**config.mk**
```make
export PLATFORM = asap7
export DESIGN_NAME = ram_port_arbiter
export DESIGN_NICKNAME = d
export VERILOG_FILES = /design/src/rtl/ram_arb_pkg.sv /design/src/rtl/ram_port_arbiter_arb2_rr.sv /design/src/rtl/ram_port_arbiter.sv
export SDC_FILE = /design/constraint.sdc
export NUM_CORES = 1
export LEC_CHECK = 0
export BUFFER_PORTS_ARGS = -buffer_cell BUFx2_ASAP7_75t_R
export CAP_MARGIN = 20
export CORE_AREA = 1 1 10.4 17.5
export CORNER = WC
export CTS_BUF_LIST = BUFx4_ASAP7_75t_R
export DETAILED_ROUTE_END_ITERATION = 8
export DIE_AREA = 0 0 11.4 18.5
export GPL_ROUTABILITY_DRIVEN = 1
export GPL_TIMING_DRIVEN = 0
export PLACE_DENSITY = 0.82
export SETUP_SLACK_MARGIN = 50.0
export SYNTH_ARGS = -nofsm -noshare
export SYNTH_HDL_FRONTEND = slang
export SYNTH_SLANG_ARGS = --single-unit
```
**constraint.sdc**
```tcl
# times in ps, capacitances in fF
create_clock -name clk -period 460 [get_ports clk]
set_input_delay 138 -clock clk [delete_from_list [all_inputs] [get_ports clk]]
set_output_delay 138 -clock clk [all_outputs]
set_load 5 [all_outputs]
```
**src/rtl/ram_arb_pkg.sv**
```systemverilog
// Shared types and constants for the two-port RAM arbiter.
package ram_arb_pkg;

   typedef enum logic [1:0] {
      IDLE  = 2'd0,
      ISSUE = 2'd1,
      WAIT  = 2'd2,
      RESP  = 2'd3
   } state_e;

   localparam logic PORT_CPU = 1'b0;
   localparam logic PORT_DBG = 1'b1;

   localparam int RD_LAT_MIN = 1;
   localparam int RD_LAT_MAX = 3;
   // Wait counter only ever holds RD_LAT-1.
   localparam int CNT_W      = $clog2(RD_LAT_MAX);

endpackage

```
**src/rtl/ram_port_arbiter_arb2_rr.sv**
```systemverilog
// Two-way grant decision: fixed CPU priority or round-robin against the last granted port.
module arb2_rr
   import ram_arb_pkg::*;
#(
   parameter int CPU_PRIORITY = 1
) (
   input  logic req0,
   input  logic req1,
   input  logic last_grant,
   output logic gnt_valid,
   output logic gnt_id
);

   always_comb begin
      gnt_valid = req0 | req1;
      gnt_id    = PORT_CPU;
      if (req0 && req1) begin
         // On a tie in round-robin mode the port that did not go last wins.
         gnt_id = (CPU_PRIORITY != 0) ? PORT_CPU : ~last_grant;
      end else if (req1) begin
         gnt_id = PORT_DBG;
      end
   end

endmodule

```
**src/rtl/ram_port_arbiter.sv**
```systemverilog
// Shares one single-port RAM between a CPU port and a debug reader port,
// one transaction at a time, with registered RAM-side and response outputs.
module ram_port_arbiter
   import ram_arb_pkg::*;
#(
   parameter int ADDR_W       = 10,
   parameter int DATA_W       = 32,
   parameter int RD_LAT       = 1,
   parameter int CPU_PRIORITY = 1
) (
   input  logic              clk,
   input  logic              rst,
   input  logic              p0_req,
   input  logic              p0_we,
   input  logic [ADDR_W-1:0] p0_addr,
   input  logic [DATA_W-1:0] p0_wdata,
   output logic              p0_ack,
   output logic [DATA_W-1:0] p0_rdata,
   input  logic              p1_req,
   input  logic              p1_we,
   input  logic [ADDR_W-1:0] p1_addr,
   input  logic [DATA_W-1:0] p1_wdata,
   output logic              p1_ack,
   output logic [DATA_W-1:0] p1_rdata,
   output logic              ram_we,
   output logic [ADDR_W-1:0] ram_addr,
   output logic [DATA_W-1:0] ram_din,
   input  logic [DATA_W-1:0] ram_dout,
   output logic              busy,
   output logic              grant_id
);

   state_e             state_q, state_d;
   logic               grant_q, grant_d;
   logic               last_grant_q, last_grant_d;
   logic [CNT_W-1:0]   cnt_q, cnt_d;
   logic               op_we_q, op_we_d;
   logic               ram_we_q, ram_we_d;
   logic [ADDR_W-1:0]  ram_addr_q, ram_addr_d;
   logic [DATA_W-1:0]  ram_din_q, ram_din_d;
   logic               p0_ack_q, p0_ack_d;
   logic               p1_ack_q, p1_ack_d;
   logic [DATA_W-1:0]  p0_rdata_q, p0_rdata_d;
   logic [DATA_W-1:0]  p1_rdata_q, p1_rdata_d;
   logic               busy_q, busy_d;

   logic               gnt_valid;
   logic               gnt_id;

   arb2_rr #(
      .CPU_PRIORITY (CPU_PRIORITY)
   ) u_arb (
      .req0       (p0_req),
      .req1       (p1_req),
      .last_grant (last_grant_q),
      .gnt_valid  (gnt_valid),
      .gnt_id     (gnt_id)
   );

   always_comb begin
      state_d      = state_q;
      grant_d      = grant_q;
      last_grant_d = last_grant_q;
      cnt_d        = cnt_q;
      op_we_d      = op_we_q;
      ram_we_d     = 1'b0;
      ram_addr_d   = ram_addr_q;
      ram_din_d    = ram_din_q;
      p0_ack_d     = 1'b0;
      p1_ack_d     = 1'b0;
      p0_rdata_d   = p0_rdata_q;
      p1_rdata_d   = p1_rdata_q;

      case (state_q)
         IDLE: begin
            if (gnt_valid) begin
               state_d = ISSUE;
               grant_d = gnt_id;
               if (gnt_id == PORT_DBG) begin
                  op_we_d    = p1_we;
                  ram_we_d   = p1_we;
                  ram_addr_d = p1_addr;
                  ram_din_d  = p1_wdata;
               end else begin
                  op_we_d    = p0_we;
                  ram_we_d   = p0_we;
                  ram_addr_d = p0_addr;
                  ram_din_d  = p0_wdata;
               end
            end
         end
         ISSUE: begin
            state_d = WAIT;
            cnt_d   = CNT_W'(RD_LAT - 1);
         end
         WAIT: begin
            if (cnt_q == '0) begin
               // ram_dout is valid in this last WAIT cycle; capture it on entry to RESP.
               state_d = RESP;
               if (grant_q == PORT_DBG) begin
                  p1_ack_d = 1'b1;
                  if (!op_we_q) p1_rdata_d = ram_dout;
               end else begin
                  p0_ack_d = 1'b1;
                  if (!op_we_q) p0_rdata_d = ram_dout;
               end
            end else begin
               cnt_d = cnt_q - CNT_W'(1);
            end
         end
         RESP: begin
            state_d      = IDLE;
            last_grant_d = grant_q;
         end
         default: state_d = IDLE;
      endcase

      busy_d = (state_d != IDLE);
   end

   always_ff @(posedge clk) begin
      if (rst) begin
         state_q      <= IDLE;
         grant_q      <= PORT_CPU;
         last_grant_q <= PORT_DBG;
         cnt_q        <= '0;
         op_we_q      <= 1'b0;
         ram_we_q     <= 1'b0;
         ram_addr_q   <= '0;
         ram_din_q    <= '0;
         p0_ack_q     <= 1'b0;
         p1_ack_q     <= 1'b0;
         p0_rdata_q   <= '0;
         p1_rdata_q   <= '0;
         busy_q       <= 1'b0;
      end else begin
         state_q      <= state_d;
         grant_q      <= grant_d;
         last_grant_q <= last_grant_d;
         cnt_q        <= cnt_d;
         op_we_q      <= op_we_d;
         ram_we_q     <= ram_we_d;
         ram_addr_q   <= ram_addr_d;
         ram_din_q    <= ram_din_d;
         p0_ack_q     <= p0_ack_d;
         p1_ack_q     <= p1_ack_d;
         p0_rdata_q   <= p0_rdata_d;
         p1_rdata_q   <= p1_rdata_d;
         busy_q       <= busy_d;
      end
   end

   assign ram_we   = ram_we_q;
   assign ram_addr = ram_addr_q;
   assign ram_din  = ram_din_q;
   assign p0_ack   = p0_ack_q;
   assign p1_ack   = p1_ack_q;
   assign p0_rdata = p0_rdata_q;
   assign p1_rdata = p1_rdata_q;
   assign busy     = busy_q;
   assign grant_id = grant_q;

endmodule

```
After elaboration in Yosys (flattened, before gate mapping)
Cells that the tools add are included.
Word-level totals
  logic and storage cells: 47
  latch bits: 0
  bits in writable memories: 0
  ROM bits: 0
  output and inout port bits: 111
  memories kept: 0
  input bits: 122
  bits in registers: 116
Cells by class
  shifts and indexed selects: 0
  magnitude comparators: 0
  div/mod/pow operators: 0
  multipliers: 0
  add/subtract/negate cells: 1
  equality and inequality tests: 4
  bitwise operators: 7
  reduce and logical (&&, ||, !) cells: 11
  multiplexer cells: 12
Operators with widths (count)
  $mux 32: 1
  $mux 10: 1
  $pmux 2 s4: 1
  $reduce_and 4->1: 2
  $mux 2: 3
  $not 1->1: 6
  $reduce_or 3->1: 2
  $mux 1: 5
  $eq 2x2->1 const B: 2
  $logic_not 2->1: 2
  $pmux 2 s2: 1
  $reduce_and 2->1: 2
  $reduce_bool 2->1: 2
  $eq 2x1->1 const B: 1
  $ne 2x2->1 const B: 1
  $sub 2x1->2 const B: 1
  $logic_and 1x1->1: 1
  $or 1x1->1: 1

Depth between registers and ports, before layout
Gate-level depths: netlist of the first run.
  depth in word-level cells: 4
  depth in mapped cells: 8
  depth with buffers taken out: 4

By module
Synthesis of the first run repeated with hierarchy kept, for this count alone.
Unflattened totals
  cells, all modules: 667
  area, all modules: 84.156 µm²
By module, submodules not included
  ram_port_arbiter: sequential area each 34.117 µm², instances 1, cells each 664, area an instance 83.777 µm²
  arb2_rr: sequential area each 0.000 µm², instances 1, cells each 3, area an instance 0.379 µm²

Worst setup path before layout of the first run
No wires, ideal clock.
  path type: register to register
  start: register state_q[0]
  end: register p1_rdata_q[13], in the netlist p1_rdata[13]
  library setup time: 26.8 ps
  setup slack: 63.4 ps
  data arrival time: 369.8 ps
  data required time: 433.2 ps
  clock period less this slack: 396.6 ps
  stages on the path, launching flop included: 9
  path buffers: 4
  path through: DFFHQNx1 BUFx6f NAND2x2 OR5x2 BUFx12f BUFx12f NAND2x1 OA211x2 BUFx6f
Between the ends
  cells in the longest elaborated chain, start to end: 2
RTL lines
  from (decl): line ram_port_arbiter.sv:33  | state_e state_q, state_d;
  from (signal assigned): line ram_port_arbiter.sv:137  | state_q <= state_d;
  $eq 2x2->1: line ram_port_arbiter.sv:74  | case (state_q)
  $reduce_and 4->1 (no source line)
  to (signal assigned): line ram_port_arbiter.sv:148  | p1_rdata_q <= p1_rdata_d;
  to (decl): line ram_port_arbiter.sv:44  | logic [DATA_W-1:0] p1_rdata_q, p1_rdata_d;
No other way between the ends.
A chain may end at the register's enable or synchronous reset.

Worst setup path after layout of the first run
  start: register state_q[0]
  end: register p1_rdata_q[15], in the netlist p1_rdata[15]
Same word-level chain as after synthesis.

==> results.txt, run 1 <==
In the layout the commonest cells are 277 x BUFx2_ASAP7_75t_R, 116 x INVx1_ASAP7_75t_R, 116 x DFFHQNx1_ASAP7_75t_R, 67 x OA21x2_ASAP7_75t_R. The worst pin sits at a relative slew slack of 69.7%. The maximum root-to-sink buffer count came out at 2. The tools report the critical path capture point type as a register. Net switching power: 0.316 mW. Clock latency on the worst-skew pair, taken at its later pin, is 105 ps.

The logs give 0 for the remaining antenna violation count and 1820 um for the total wire length after detailed routing. TritonCTS built the clock tree. In this run, placement finished with an instance count of 944. After Yosys synthesis, and, or, nand and nor cells account for 10.6% of the synthesized area. Counting I/O delays and the setup requirement, the final critical path takes 402 ps. The tools report the minimum setup slack in the final design as 57.8 ps. The final antenna diode count was 0; the non-filler instance count after layout was 989.

Synthesis handed over a netlist of 592 instances. Entering global routing, the biggest net connects 17 pins. Hold is met by 53.3 ps. Fraction of power consumed by sequential logic: 40.7%. The critical path class is reg -> reg.

The flow ran to the end, and the final reports show no timing, DRC or antenna violations. For this run, the share of the core covered by cells in the final layout is 67.0%. The startpoint identified for the worst register-to-register timing path is state_q[0]$_SDFF_PP0_. Net switching is 36.4% of the power. The post-synthesis adder-cell area fraction is 0%, and the sum of negative setup slack is 0 ps.

The number of setup violations in the final report is 0, and the fraction of power consumed by the clock network is 17.4%. For this run, the total global-route usage over all layers was measured as 10.3%. Setup repair after global routing could not meet its margin everywhere. The arrival time reported for the critical path endpoint was 489 ps. After layout, the worst path uses 87.4% of the clock period. The fraction of layout instances using a drive strength above 1 is 53.5%, and the clock sink total is 116. Leaving out fill and tap cells, the most frequent cell in the layout is BUFx2_ASAP7_75t_R. The logs give 25 for the post-synthesis cell type count and 1450 um for the HPWL reported at the end of detailed placement. The tools report the row count as 60.

The detailed router placed 5985 vias in this run. At the end of routability-driven placement, the weighted congestion stood at 0.581. Pin slew with the least headroom to its limit: 97.1 ps. Total power for the finished layout comes to 0.869 mW. Max-cap violations in this run came to 0. Total number of yosys warnings: 1. After detailed routing, the number of vias per cell comes to 6.05.

The total grt overflow was 0; the die outline width was 11.4 um. For the final database, setup skew stands at 6.91 ps. The die covers 211 um2. Cell internal power was estimated by the tool at 0.551 mW. For the count of final hold-check violations, the log shows 0. In the post-synthesis netlist, the biggest area contributors are DFFHQNx1_ASAP7_75t_R 44%, OA21x2_ASAP7_75t_R 8.9%, AO22x1_ASAP7_75t_R 7.1%, INVx1_ASAP7_75t_R 6.6%, BUFx6f_ASAP7_75t_R 5.9%.

The routed wire length per instance works out to 1.84 um. Synthesis inferred 116 register bits. For this run, design rule violations remaining after detail routing come to 0. The first global-routing pass estimated 2850 um of wire. In this run the most critical hold path is launched from rst. Area fraction in compound gates after synthesis: 26.6%. The post-synth design cell area was 77.1 um2. Clock transition at the registers of the reported paths: 31 ps. The number of nets handed over by synthesis was 714. In this run, post-CTS hold repair placed 0 buffers. For the worst setup path, the data required time is 547 ps.

After Yosys synthesis, XOR and XNOR cells account for 0.208% of the synthesized area. Of all cell types, the one taking the most synthesized area is DFFHQNx1_ASAP7_75t_R. After synthesis, the largest family of logic cells by area is compound AO/OA/AOI/OAI gates.

The worst-case IR drop observed on VDD is 3660 uV. The logs give 1510 nW for the static leakage and 43.9% for the register area share after synthesis. In this run, the number of DRC markers left after iteration 0 of detailed routing was 48. The area added between synthesis and finish was 31.6%; the average instance area after synthesis was 0.130 um2. The placed cell area is 97.5 um2, and the number of I/O pins is 233.

Based on the critical path, the design can be clocked at up to 2.49 GHz. STA classifies the critical path startpoint as a register. The launching element of the worst setup path was state_q[0]$_SDFF_PP0_. At the end of the flow, the number of nets in the layout was 980. Type of the worst min-delay path: in -> reg. The core region is 151 um2. The post-route cell area was 101 um2; the floorplan die height was 18.5 um. The fraction of synthesized cell area taken by the top area cell type was 43.9%. Clock tree synthesis selected as its root buffer the cell BUFx4_ASAP7_75t_R. The power per unit of standard cell area is 8560 nW/um2, and the worst slack after detailed placement is 31.5 ps. The first-pass iteration count of the detailed router came out at 2. The tools report the count of pins over their slew limit as 0.

Combinational logic is responsible for 42.0% of the overall power. For this configuration, the core starts out at a cell density of 51.0%. The depth of the CTS H-tree is 4, and the maximum fanout along the worst path is 10. The number of I/O port buffers was 232. Counting the buffers created by CTS gives 17. The via count of the first global-routing pass is 6132.
what timing repair did:
| action | CTS | global route |
|---|---|---|
| cloned | 0 | 0 |
| setup buffers | 5 | 10 |
| gates resized for setup | 0 | 4 |
| pin swaps | 0 | 1 |
| endpoints found under the setup margin | 21 | 33 |
per-layer routing:
metal	GRT usage (%)	vias up	wire length, um
M6	0	0	0
M3	22.2	420	908
M1	-	2447	-
M2	17.7	3002	578
M4	6.34	116	226
M5	4.40	0	104
M7	0	-	0
power by group through the flow:
stage          Combinational (mW)  Clock (mW)  Sequential [mW]
3_5_place_dp                0.361           0            0.364
5_1_grt                     0.380       0.160            0.356
4_1_cts                     0.365       0.153            0.354
2_1_floorplan               0.266           0            0.362
3_3_place_gp                0.357           0            0.363
6_report                    0.365       0.151            0.353
cell families (layout without fill, tap and decap cells):
kind of cell	count (synthesis)	after routing
AND/OR/NAND/NOR	91	91
flip-flops	116	116
buffers and inverters	194	471
XOR/XNOR	1	1
AO/OA/AOI/OAI	190	190
synth_stat cells:
library cell / n
OA211x2_ASAP7_75t_R: 32
XOR2x2_ASAP7_75t_R: 1
AND5x1_ASAP7_75t_R: 1
AND3x1_ASAP7_75t_R: 45
BUFx3_ASAP7_75t_R: 2
AO22x1_ASAP7_75t_R: 42
BUFx2_ASAP7_75t_R: 36
OR3x1_ASAP7_75t_R: 1
AND4x2_ASAP7_75t_R: 1
BUFx12f_ASAP7_75t_R: 7
AOI21x1_ASAP7_75t_R: 2
AOI211x1_ASAP7_75t_R: 1
DFFHQNx1_ASAP7_75t_R: 116
BUFx4f_ASAP7_75t_R: 1
AO21x1_ASAP7_75t_R: 45
OA21x2_ASAP7_75t_R: 67
AND2x2_ASAP7_75t_R: 3
OR2x4_ASAP7_75t_R: 1
OR5x2_ASAP7_75t_R: 2
NAND2x2_ASAP7_75t_R: 1
BUFx6f_ASAP7_75t_R: 31
NAND2x1_ASAP7_75t_R: 34
INVx1_ASAP7_75t_R: 117
AO32x1_ASAP7_75t_R: 1
OR2x2_ASAP7_75t_R: 2
final cells by class:
class | instances | area (um2)
tap | 120 | 3.50
fill | 833 | 49.9
multi-input combinational | 282 | 28.9
timing repair buffer | 247 | 18.2
clock buffer | 18 | 1.84
sequential | 116 | 33.8
inverter | 117 | 5.13
clock inverter | 12 | 0.846
buffer | 77 | 9.27
path summary, 6_finish.rpt:
check	endpoint	slack [ps]	cells after the start
worst max-delay path	p1_rdata[15]$_SDFFE_PP0P_	58	8
worst min-delay path	cnt_q[0]$_SDFFE_PP0P_	53	2
worst max register to register	p1_rdata[15]$_SDFFE_PP0P_	58	8
worst min register to register	cnt_q[1]$_SDFFE_PP0P_	96	1
critical path: stages (launching register included):
cell,delay (ps)
DFFHQNx1_ASAP7_75t_R,83
BUFx6f_ASAP7_75t_R,31
NAND2x2_ASAP7_75t_R,14
OR5x2_ASAP7_75t_R,94
BUFx12f_ASAP7_75t_R,40
BUFx12f_ASAP7_75t_R,33
NAND2x1_ASAP7_75t_R,17
OA211x2_ASAP7_75t_R,45
BUFx6f_ASAP7_75t_R,24
state kept, by name, indices dropped and copies added, names as in the netlist:
| signal | count |
|---|---|
| busy | 1 |
| cnt_q | 2 |
| grant_id | 1 |
| op_we_q | 1 |
| p0_ack | 1 |
| p0_rdata | 32 |
| p1_ack | 1 |
| p1_rdata | 32 |
| ram_addr | 10 |
| ram_din | 32 |
| ram_we | 1 |
| state_q | 2 |
Note: power is estimated with default switching activity, not from simulation.
==> run 2, diff against run 1 <==
--- a/config.mk
+++ b/config.mk
@@ -7,14 +7,14 @@
 export LEC_CHECK = 0
 export BUFFER_PORTS_ARGS = -buffer_cell BUFx2_ASAP7_75t_R
 export CAP_MARGIN = 20
-export CORE_AREA = 1 1 10.4 17.5
+export CORE_AREA = 1 1 10.1 17
 export CORNER = WC
 export CTS_BUF_LIST = BUFx4_ASAP7_75t_R
 export DETAILED_ROUTE_END_ITERATION = 8
-export DIE_AREA = 0 0 11.4 18.5
+export DIE_AREA = 0 0 11.1 18
 export GPL_ROUTABILITY_DRIVEN = 1
 export GPL_TIMING_DRIVEN = 0
-export PLACE_DENSITY = 0.82
+export PLACE_DENSITY = 0.87
 export SETUP_SLACK_MARGIN = 50.0
 export SYNTH_ARGS = -nofsm -noshare
 export SYNTH_HDL_FRONTEND = slang
==> constraint.sdc (replaced) <==
# times in ps, capacitances in fF
create_clock -name clk -period 510 [get_ports clk]
set_input_delay 153 -clock clk [delete_from_list [all_inputs] [get_ports clk]]
set_output_delay 153 -clock clk [all_outputs]
set_load 5 [all_outputs]
==> run 2 against run 1 <==
  * Worst hold slack better by 15 ps
  * Sequential share of layout area is 0.43 points higher
  * Combinational power is 10% lower
  * Die area is 5.3% lower
  * Via count is 0.48% lower
  * Non-clock buffer count is 15 lower
  * Register-to-register slack better by 37 ps
  * Clock skew is 0.63 ps higher
  * Largest cell class unchanged
==> results.txt, run 2 (synthesis results as in run 1) <==
The run finished with clean final reports. The fraction of power consumed by the clock network is 17.6% (+0.2 points). The maximum root-to-sink buffer count is 2 (unchanged). For the total power of the final layout, the log shows 0.783 mW (-9.9%). The root buffer cell is BUFx4_ASAP7_75t_R.

The floorplan die height was 18 um (-2.7%); the final-stage net count was 965 (-1.5%). For the starting DRC count in detailed routing, the log shows 124 (+160%). The pin count of the biggest net entering global routing was 17 (unchanged). The fmax is 2.25 GHz, and the total of cells resized after clock tree synthesis is 0 (unchanged).

For the area of the die, the log shows 200 um2 (-5.3%). The logs give 116 (unchanged) for the clock sink total and 17 (unchanged) for the total CTS buffers. The die outline width is 11.1 um (-2.6%).

The number of I/O pins came out at 233 (unchanged). The logs give 0.285 mW (-10%) for the net switching power and 40.7% (about the same) for the fraction of power consumed by sequential logic. Critical path class: reg -> out. The remaining antenna violation count was 0 (unchanged); the total M4 wirelength after detailed routing was 243 um (+7.5%).

The run gives 1500 um (+3.2%) as the HPWL reported at the end of detailed placement. STA classifies the critical path endpoint as an output port. The worst max-slew margin expressed relative to the limit was 69.8% (+0.10 points); the number of I/O port buffers was 232 (unchanged). The final core area utilization is 70.5% (+3.5 points). The run gives 0 (unchanged) as the max-capacitance violation count. Power share of the combinational group: 41.7% (-0.3 points). The worst endpoint required time was 357 ps (-190 ps); the final antenna diode count was 0 (unchanged).

The logs give 0 ps (unchanged) for the sum of negative setup slack and 0 (unchanged) for the total grt overflow. Pin slew with the least headroom to its limit: 96.8 ps (-0.334 ps). Setup repair after global routing left no endpoint under its margin.

After layout, the minimum clock period comes to 444 ps. The insertion delay of the later-clocked pin in the worst-skew pair came out at 105 ps (about the same). Type of the worst min-delay path: in -> reg. The logs give 0.497 mW (-9.8%) for the internal portion of total power and 142 um2 (-6.1%) for the total core area. The logs give 4 (+2) for the first-pass iteration count of the detailed router and 736 (-12%) for the layout filler cell count.

STA classifies the critical path startpoint as a register. The count of final hold-check violations is 0 (unchanged), and the via count of the first global-routing pass is 6149 (+0.28%). For the worst-case clock skew, the log shows 7.54 ps (+0.628 ps). The maximum fanout along the worst path was 4 (-6). The routed wire length per instance came out at 1.86 um (+1.1%). The row count is 58 (-3.3%). Power per unit of standard cell area: 7820 nW/um2 (-8.7%). The number of setup violations in the final report was 0 (unchanged). The via count normalized by instance count came out at 6.13 (+1.4%). For the arrival time reported for the critical path endpoint, the log shows 291 ps (-198 ps). The M3 wire length was 892 um (-1.8%); the number of buffers inserted by hold repair at cts was 0 (unchanged). The post-CTS setup buffer count came out at 0 (-5). The tools report the total wire length after detailed routing as 1800 um (-0.77%).

TritonCTS built the clock tree. The tools report the peak ir drop on the vdd network as 2370 uV (-35%). The effective utilization at floorplan came out at 54.3% (+3.3 points). The logs give 2840 um (-0.35%) for the global-route wire length before repair and 544 um (-5.9%) for the M2 layer wirelength in the final routing.

The post-route fraction of the period consumed by the critical path was 87.0%. The routability congestion estimate from global placement is 0.588 (+1.1%). The run gives 11.0% (+0.70 points) as the global-route usage over all layers.

For the remaining design rule violation count, the log shows 0 (unchanged). The switching fraction of total power is 36.3% (-0.053 points). The depth of the CTS H-tree came out at 4 (unchanged). Total number of vias: 5956 (-0.48%). The most common cell after layout, fill and taps aside is BUFx2_ASAP7_75t_R. The static leakage came out at 1490 nW (-1.9%). The area added between synthesis and finish is 29.9%. The top cell types in the final layout, fill and taps aside, are 268 x BUFx2_ASAP7_75t_R, 117 x INVx1_ASAP7_75t_R, 116 x DFFHQNx1_ASAP7_75t_R, 67 x OA21x2_ASAP7_75t_R.

The fraction of layout instances using a drive strength above 1 works out to 52.6% (-0.88 points). The clock transition at the registers of the reported paths works out to 30 ps (about the same). The tools report the count of pins over their slew limit as 0 (unchanged).
## run 2: power by group through the flow
stage	Sequential, mW	Clock, mW	Combinational [mW]
after CTS	0.319	0.138	0.328
final	0.319	0.138	0.327
after detailed placement	0.328	0	0.327
after global placement	0.328	0	0.322
after floorplan	0.326	0	0.240
after global routing	0.321	0.145	0.340
## run 2: layout make-up
class	instances	area (um2)	area share, %
Inverter	117	5.12	5.11
Sequential cell	116	33.8	33.8
Tap cell	116	3.38	3.38
Multi-Input combinational cell	282	28.9	28.8
Clock buffer	19	1.94	1.94
Clock inverter	12	0.831	0.830
Timing Repair Buffer	232	16.9	16.9
Buffer	77	9.27	9.26
## run 2: layer usage
layer	track usage [%]	vias up	share of wire, %
M1	-	2418	-
M2	18.6	2980	30
M3	23.2	438	49
M4	6.95	120	13
M5	5.41	0	6.8
M6	0	0	0
M7	0	-	0
## run 2: metrics by stage
stage / cell area (um2) / instances / setup slack, ps / hold slack, ps
after floorplan: 77.1 / 592 / 113 / 88.6
after global placement: 97.4 / 940 / 74.0 / 92.1
after detailed placement: 97.4 / 940 / 65.8 / 93.8
after CTS: 100 / 971 / 64.6 / 65.0
after global routing: 100 / 971 / 50.9 / 60.8
final: 100 / 971 / 66.2 / 68.1
## run 2: worst paths after layout
kind                               from                        end  slack, ps  depth (start not counted)
hold reg to reg   cnt_q[1]$_SDFFE_PP0P_      cnt_q[1]$_SDFFE_PP0P_         95                          1
hold / removal                      rst      cnt_q[0]$_SDFFE_PP0P_         68                          2
setup reg to reg  state_q[0]$_SDFF_PP0_  p1_rdata[13]$_SDFFE_PP0P_         95                          8
setup / recovery  grant_id$_SDFFE_PP0P_                   grant_id         66                          2
## run 2: worst max-delay path, cell delays in order (launching register included)
cell	delay (ps)
DFFHQNx1_ASAP7_75t_R	93
INVx1_ASAP7_75t_R	39
BUFx2_ASAP7_75t_R	53
